## src/rtl/unibus_pkg.sv

```systemverilog
// ============================================================================
// Module      : unibus_pkg
// Description : Shared types and helpers for the unidirectional bus family.
// Revision    : 1.0 - initial release
// ============================================================================
`default_nettype none

package unibus_pkg;

    typedef enum logic [0:0] {
        ST_EMPTY = 1'b0,
        ST_FULL  = 1'b1
    } state_e;

    // Next source index with wrap-around.
    function automatic int next_idx(input int idx, input int n);
        return (idx + 1 >= n) ? 0 : idx + 1;
    endfunction

endpackage

`default_nettype wire

```

## src/rtl/unibus_rr_arbiter.sv

```systemverilog
// ============================================================================
// Module      : rr_arbiter
// Description : Round-robin arbiter; searches from ptr+1 upward with wrap.
// Revision    : 1.0 - initial release
// ============================================================================
`default_nettype none

module rr_arbiter
    import unibus_pkg::*;
#(
    parameter int NSRC  = 4,
    parameter int SRC_W = $clog2(NSRC)
) (
    input  logic [NSRC-1:0]  req,
    input  logic [SRC_W-1:0] ptr,
    input  logic             en,
    output logic [NSRC-1:0]  grant,
    output logic [SRC_W-1:0] idx
);

    logic             w_found;
    logic [SRC_W-1:0] w_cand;

    always_comb begin
        w_found = 1'b0;
        idx     = '0;
        w_cand  = ptr;
        for (int k = 0; k < NSRC; k++) begin
            w_cand = SRC_W'(next_idx(int'(w_cand), NSRC));
            if (!w_found && req[w_cand]) begin
                w_found = 1'b1;
                idx     = w_cand;
            end
        end
    end

    always_comb begin
        grant = '0;
        for (int i = 0; i < NSRC; i++) begin
            grant[i] = en && w_found && (int'(idx) == i);
        end
    end

endmodule

`default_nettype wire

```

## src/rtl/unibus_arbiter.sv

```systemverilog
// ============================================================================
// Module      : unibus_arbiter
// Description : N-source round-robin arbitrated bus with one holding register.
//               Optional even parity output enabled by UNIBUS_PARITY_EN.
// Revision    : 1.0 - initial release
// ============================================================================
`default_nettype none

module unibus_arbiter
    import unibus_pkg::*;
#(
    parameter int WIDTH = 4,
    parameter int NSRC  = 4,
    localparam int SRC_W = $clog2(NSRC)
) (
    input  logic                    clk,
    input  logic                    rst_n,
    input  logic [NSRC-1:0]         src_valid,
    input  logic [NSRC*WIDTH-1:0]   src_data,
    output logic [NSRC-1:0]         src_ready,
    input  logic                    bus_enable,
    output logic                    bus_valid,
    output logic [WIDTH-1:0]        bus_data,
    output logic [SRC_W-1:0]        bus_src,
    input  logic                    bus_ready
`ifdef UNIBUS_PARITY_EN
    ,
    output logic                    bus_par
`endif
);

    state_e           r_state;
    logic [WIDTH-1:0] r_data;
    logic [SRC_W-1:0] r_src;
    logic [SRC_W-1:0] r_ptr;

    logic             w_pop;
    logic             w_load;
    logic [SRC_W-1:0] w_idx;
    logic [WIDTH-1:0] w_word;

    assign bus_valid = (r_state == ST_FULL);
    assign bus_data  = r_data;
    assign bus_src   = r_src;

    assign w_pop  = bus_valid & bus_ready;
    // rst_n gates the grant so no source sees src_ready while reset is held.
    assign w_load = rst_n & bus_enable & (|src_valid) & (~bus_valid | bus_ready);

    rr_arbiter #(
        .NSRC  (NSRC),
        .SRC_W (SRC_W)
    ) u_arb (
        .req   (src_valid),
        .ptr   (r_ptr),
        .en    (w_load),
        .grant (src_ready),
        .idx   (w_idx)
    );

    assign w_word = src_data[int'(w_idx)*WIDTH +: WIDTH];

    always_ff @(posedge clk or negedge rst_n) begin
        if (!rst_n) begin
            r_state <= ST_EMPTY;
            r_data  <= '0;
            r_src   <= '0;
            r_ptr   <= SRC_W'(NSRC - 1);
        end else if (w_load) begin
            r_state <= ST_FULL;
            r_data  <= w_word;
            r_src   <= w_idx;
            r_ptr   <= w_idx;
        end else if (w_pop) begin
            r_state <= ST_EMPTY;
            r_data  <= '0;
            r_src   <= '0;
        end
    end

`ifdef UNIBUS_PARITY_EN
    logic r_par;

    always_ff @(posedge clk or negedge rst_n) begin
        if (!rst_n) begin
            r_par <= 1'b0;
        end else if (w_load) begin
            r_par <= ^w_word;
        end else if (w_pop) begin
            r_par <= 1'b0;
        end
    end

    assign bus_par = r_par;
`endif

endmodule

`default_nettype wire

```

## config.mk

```make
export PLATFORM = asap7
export DESIGN_NAME = unibus_arbiter
export DESIGN_NICKNAME = d
export VERILOG_FILES = /design/src/rtl/unibus_pkg.sv /design/src/rtl/unibus_rr_arbiter.sv /design/src/rtl/unibus_arbiter.sv
export SDC_FILE = /design/constraint.sdc
export NUM_CORES = 1
export LEC_CHECK = 0
export BUFFER_PORTS_ARGS = -buffer_cell BUFx2_ASAP7_75t_R
export CORE_MARGIN = 1.2
export CORE_UTILIZATION = 48
export CORNER = BC
export DETAILED_ROUTE_END_ITERATION = 6
export PLACE_DENSITY = 0.79
export SYNTH_ARGS = -nofsm -noshare
export SYNTH_HDL_FRONTEND = slang
export SYNTH_SLANG_ARGS = --single-unit
```

## constraint.sdc

```tcl
# times in ps, capacitances in fF
create_clock -name clk -period 230 [get_ports clk]
set_clock_uncertainty 15 [all_clocks]
set_input_delay 11.5 -clock clk [delete_from_list [all_inputs] [get_ports clk]]
set_output_delay 11.5 -clock clk [all_outputs]
set_load 2 [all_outputs]
```

==> results of run 1 <==
[layout by cell type (no fill, tap or decap), types with 2 or more instances in the layout]
cell type    Yosys  routed
AOI221x1         2       2
NAND2x1          2       2
NOR2x1           6       6
TIEHIx1          1       9
OA211x2          2       2
AND4x1          15      15
BUFx3            1       8
DFFASRHQNx1      9       9
OR4x1            2       2
INVx1           13      13
OA21x2           3       3
AO21x1           4       4
OAI21x1          2       2
AND3x1           6       6
OR5x1            3       3
AND2x2           4       4
BUFx2            2      45
[state kept, by name, indices dropped and copies added, names as in the netlist]
signal / count
bus_src: 2
bus_data: 4
bus_valid: 1
r_ptr: 2
[routing by layer]
layer / track usage (%) / vias up
M1: - / 429
M2: 12.3 / 541
M3: 14.6 / 62
M4: 1.57 / 23
M5: 3.48 / 0
M6: 0 / 0
M7: 0 / -
[worst paths after layout]
kind | from | to | slack (ps) | depth (start not counted)
setup / recovery | r_ptr[1] | src_ready[2] | 8 | 6
hold / removal | src_data[12] | bus_data[0] | 0.3 | 3
min in group asynchronous | rst_n | bus_data[0] | 4 | 4
hold reg to reg | bus_src[1] | bus_src[1] | 23 | 1
max in group asynchronous | rst_n | r_ptr[0] | 172 | 4
setup reg to reg | r_ptr[1] | bus_data[1] | 11 | 7
[stage by stage]
step / setup slack (ps) / cell area (µm²) / hold slack, ps / util [%] / instances
after floorplan: 19.1 / 11.3 / -29.3 / - / 95
after global placement: 12.4 / 14.4 / 1.49 / 66.6 / 159
after detailed placement: 7.66 / 14.4 / 1.44 / 66.6 / 159
after CTS: 0.959 / 15.7 / 0.0493 / 72.8 / 176
after global routing: 0.593 / 15.9 / 0.0113 / 73.6 / 178
final: 7.58 / 15.9 / 0.339 / 73.6 / 178
[cell type report]
cell class,count,area (µm²)
repair buffers,49,3.69
clock buffers,4,0.292
tie cells,9,0.394
fillers,128,5.69
inverters,14,0.656
flip-flops and latches,9,3.41
multi-input cells,59,6.44
well taps,34,0.991
[cell families (layout without fill, tap and decap cells)]
logic type      after synthesis  in the layout  synth area share (%)
compound gates               19             19                  23.8
buf+inv                      18             67                  9.48
flops                         9              9                  31.2
other cells                   1              9                 0.401
simple gates                 40             40                  35.1
[power by group through the flow]
stage	Sequential [mW]	Combinational [mW]	Clock, mW
floorplan	0.0890	0.0967	0
detailed placement	0.0907	0.127	0
global route	0.0884	0.162	0.0469
global placement	0.0900	0.126	0
CTS	0.0895	0.146	0.0442
finish	0.0868	0.155	0.0442
[worst max-delay path, cell delays in order, from the launching register on]
cell	delay [ps]
DFFASRHQNx1	47
BUFx3	19
INVx4	8
AO21x1	23
AOI221x1	29
AND3x1	25
BUFx2	16
[timing repair]
| item | CTS | global route |
|---|---|---|
| resized for setup | 1 | 0 |
| pin swaps | 2 | 0 |
| hold endpoints to repair | 11 | 0 |
| setup buffers | 6 | 2 |
| endpoints found under the setup margin | 4 | 2 |
| hold buffers | 7 | 0 |
| cloned | 0 | 0 |
==> results.py, run 1 <==
metrics = {
    "run_status": {
        "status": "finished, final reports clean",
    },
    "place": {
        "portBuffers": 34,
        "dpl.hpwl_um": 210,
        "place_congestion": 0.503,
    },
    "routing": {
        "firstDrtPassIters": 5,
        "m2_length_um": 82,
        "ant_nets": 0,
        "routed_wl_um": 264,
        "avgViaCountPerCell": 5.93,
        "highest-signal-layer": "M5",
        "first_iter_violations": 41,
        "vias": 1055,
        "wl_per_cell_um": 1.48,
        "route.detailed.drc": 0,
        "dr_wl_m3_um": 137,
        "m4_length_um": 21,
    },
    "logic_synthesis": {
        "synthesis.area_um2": 10.9,
        "synth-main-ff-cell": "DFFASRHQNx1",
        "syn-instance-count": 87,
        "yosys_warnings": 1,
        "synth_area_per_cell_um2": 0.126,
        "ys_seq_elements": 9,
        "synth_top_area_share_pct": 31.2,
        "synth.distinct_cells": 26,
        "synthTopCellsByArea": "DFFASRHQNx1, AND4x1, INVx1, AND3x1, NOR2x1",
        "synthTopCellsByCount": "AND4x1, INVx1, DFFASRHQNx1, AND3x1, NOR2x1",
        "synth-async-reset-ratio_pct": 100,
        "yosysMostFrequentCell": "AND4x1",
        "synth_top_cell_by_area": "DFFASRHQNx1",
        "ys_seq_area_share_pct": 31.2,
    },
    "run": {
        "drv_cap": 0,
    },
    "floorplanning": {
        "core_um2": 21.6,
        "dieWidth_um": 7.17,
        "io_pins": 35,
        "die_area_um2": 51.4,
        "start_util_pct": 50.6,
        "rows": 17,
        "dieHeight_um": 7.17,
    },
    "clock_tree": {
        "cts_tree": "done",
        "clock-sinks": 9,
        "clk_path_buf_depth": 2,
        "cts_root_buf": "BUFx2",
        "cts_made_buffers": 3,
        "clk_pin_slew_ps": 14,
        "clock_latency_ps": 28,
        "htreeDepth": 1,
    },
    "critical_path": {
        "end_kind": "output pin",
        "cp.required_ps": 204,
        "path_class": "register to output pin",
        "path_max_fanout": 6,
        "start_kind": "register",
        "cp.arrival_ps": 196,
    },
    "global_route": {
        "grt_use_total_pct": 6.60,
        "grt-ovfl-total": 0,
        "grt_pass1_wl_um": 438,
        "grt_start_max_net_pins": 25,
        "grt_pass1_vias": 1074,
    },
    "timing": {
        "fin_crit_ps": 222,
        "setup_tns_ps": 0,
        "rsz0062_at_grt": "false",
        "min_period_over_period_pct": 96.7,
        "relSlewSlack_pct": 79.6,
        "tightest_slew_ps": 65.3,
        "max_freq_ghz": 4.50,
        "setup_violations": 0,
        "drv_slew": 0,
        "hold_viol": 0,
    },
    "power_and_ir_drop": {
        "power_density_nw_per_um2": 18000,
        "intPower_mw": 0.173,
        "p_sw_mw": 0.113,
        "power_frac_seq_pct": 30.3,
        "p_clk_share_pct": 15.4,
        "ir_drop_mv": 5.46,
        "p_leak_nw": 7.84,
        "combPwrFrac_pct": 54.2,
        "finalPower_mw": 0.286,
        "switching_share_pct": 39.5,
    },
    "final_layout": {
        "diodes": 0,
        "area_growth_pct": 45.4,
        "layout-drive-gt1-share_pct": 46.5,
        "layout.nets": 169,
    },
    "worst_hold_path": {
        "holdCritPathClass": "primary input to register",
    },
}
(Power assumes the default switching activity.)
==> inputs of run 2 (changes only) <==
--- a/config.mk
+++ b/config.mk
@@ -6,11 +6,13 @@
 export NUM_CORES = 1
 export LEC_CHECK = 0
 export BUFFER_PORTS_ARGS = -buffer_cell BUFx2_ASAP7_75t_R
+export CELL_PAD_IN_SITES_DETAIL_PLACEMENT = 1
+export CELL_PAD_IN_SITES_GLOBAL_PLACEMENT = 1
 export CORE_MARGIN = 1.2
-export CORE_UTILIZATION = 48
+export CORE_UTILIZATION = 36
 export CORNER = BC
 export DETAILED_ROUTE_END_ITERATION = 6
-export PLACE_DENSITY = 0.79
+export PLACE_DENSITY_LB_ADDON = 0.1
 export SYNTH_ARGS = -nofsm -noshare
 export SYNTH_HDL_FRONTEND = slang
 export SYNTH_SLANG_ARGS = --single-unit
==> constraint.sdc (replaced) <==
# times in ps, capacitances in fF
create_clock -name clk -period 230 [get_ports clk]
set_clock_uncertainty 15 [all_clocks]
set_input_delay 11.5 -clock clk [delete_from_list [all_inputs] [get_ports clk]]
set_output_delay 11.5 -clock clk [all_outputs]
set_load 0.5 [all_outputs]
==> results.py, run 2 (synthesis results as in run 1) <==
metrics = {
    "critical_path": {
        "r2r_end": "bus_data[2]",
        "cp.arrival_ps": 197,
        "r2r_slack_ps": 12,
        "critical_path.top_delay_family": "buffers and inverters",
        "path_class": "register to output pin",
        "slowest_stage": "DFFASRHQNx1",
        "critPathMaxStageDelay_ps": 45,
        "cp.required_ps": 204,
        "path_cells": "BUFx3 > INVx4 > OA211x2 > AOI211x1 > BUFx3 > AND3x1 > BUFx2",
        "cp_common_cell": "BUFx3",
        "path_buf_inv": 4,
        "start_kind": "register",
        "reg2regPathDepth": 8,
        "timing.rr.start": "r_ptr[1]",
        "end_kind": "output pin",
        "path_max_fanout": 6,
    },
    "clock_tree": {
        "clock_latency_ps": 29,
        "cts_root_buf": "BUFx2",
        "cts_made_buffers": 3,
        "htreeDepth": 1,
        "clock-sinks": 9,
        "cts_tree": "done",
        "clk_path_buf_depth": 2,
        "clk_pin_slew_ps": 14,
    },
    "timing": {
        "relSlewSlack_pct": 81.6,
        "holdWs_ps": 0.284,
        "drv_slew": 0,
        "max_freq_ghz": 4.48,
        "fin_crit_ps": 223,
        "min_period_over_period_pct": 97.1,
        "tightest_slew_ps": 58.8,
        "setup_violations": 0,
        "hold_viol": 0,
    },
    "floorplanning": {
        "dieWidth_um": 7.91,
        "die_area_um2": 62.5,
        "core_um2": 28.0,
        "rows": 19,
        "dieHeight_um": 7.91,
        "io_pins": 35,
        "start_util_pct": 39.0,
    },
    "global_route": {
        "grt_pass1_vias": 1084,
        "grt_use_total_pct": 6.13,
        "grt_start_max_net_pins": 23,
        "grt_pass1_wl_um": 483,
        "grt-ovfl-total": 0,
    },
    "final_layout": {
        "final_common_cell": "BUFx2",
        "final_cell_mix": "BUFx2, AND4x1, INVx1, BUFx3",
        "layout-drive-gt1-share_pct": 49.0,
        "diodes": 0,
        "area_growth_pct": 52.3,
        "largest_reg_flops": 4,
        "layout.nets": 176,
        "design_area_um2": 16.6,
    },
    "power_and_ir_drop": {
        "switching_share_pct": 37.3,
        "p_leak_nw": 8.32,
        "p_sw_mw": 0.110,
        "intPower_mw": 0.185,
        "power_frac_seq_pct": 29.1,
        "ir_drop_mv": 6.42,
        "combPwrFrac_pct": 55.9,
        "power_density_nw_per_um2": 17700,
        "p_clk_share_pct": 15.1,
    },
    "routing": {
        "avgViaCountPerCell": 5.97,
        "first_iter_violations": 25,
        "route.detailed.drc": 0,
        "routed_wl_um": 310,
        "vias": 1128,
        "wl_per_cell_um": 1.64,
        "ant_nets": 0,
        "firstDrtPassIters": 3,
    },
    "worst_hold_path": {
        "min_from": "src_data[13]",
        "min_to": "bus_data[1]",
        "holdCritPathClass": "primary input to register",
        "hold_path_depth": 3,
    },
    "place": {
        "place_congestion": 0.490,
        "placed_area_um2": 14.8,
        "dpl.hpwl_um": 231,
        "portBuffers": 34,
    },
    "run": {
        "drv_cap": 0,
    },
    "run_status": {
        "status": "finished, final reports clean",
    },
}
[run 2: timing repair]
| action | CTS | global route |
|---|---|---|
| endpoints found under the setup margin | 2 | 4 |
| endpoints found under the hold margin | 11 | 1 |
| pin swaps | 0 | 2 |
| setup buffers | 0 | 9 |
| gates resized for setup | 1 | 0 |
| hold buffers | 8 | 1 |
[run 2: worst min-delay path, delay by kind of cell]
family                 cells  cell delay [ps]
buffers and inverters      1               10
AND/OR/NAND/NOR            2               33
[run 2: layout make-up]
cell class / count / area [µm²]
clock buffer: 4 / 0.292
fill: 238 / 11.3
inverter: 14 / 0.656
multi-input combinational: 59 / 6.44
sequential: 9 / 3.41
tap: 38 / 1.11
tie: 9 / 0.394
timing repair buffer: 56 / 4.33
[run 2: power by group through the flow]
stage	Clock, mW	Sequential (mW)	Combinational, mW
CTS	0.0449	0.0872	0.138
detailed placement	0	0.0882	0.132
finish	0.0445	0.0857	0.165
global placement	0	0.0878	0.130
floorplan	0	0.0890	0.0884
global route	0.0477	0.0874	0.174
[run 2: per-layer routing]
layer  vias up  wire length, µm  GRT usage [%]
M5           0               26           3.64
M7           -                0              0
M1         443                -              -
M2         603              109           13.5
M3          59              145           11.2
M4          23               28           1.84
M6           0                0              0
[run 2: stage by stage]
stage               TNS (ps)  worst slack, ps  power, mW  util, %  cells
floorplan                  0             19.1      0.177        -     95
global placement           0             27.2      0.218     53.0    167
detailed placement         0             22.5      0.220     53.0    167
CTS                        0             2.74      0.270     56.2    179
global route          -0.428           -0.428      0.310     59.5    189
finish                     0             6.76      0.295     59.5    189
[run 2: worst max-delay path by stage]
stage,startpoint,to,slack (ps),cells after the start
floorplan,r_ptr[1],bus_data[2],19,5
global placement,r_ptr[1],bus_data[3],27,6
detailed placement,r_ptr[1],bus_data[3],22,6
CTS,r_ptr[1],src_ready[3],3,7
global route,r_ptr[1],src_ready[3],-0.4,7
finish,r_ptr[1],src_ready[3],7,7
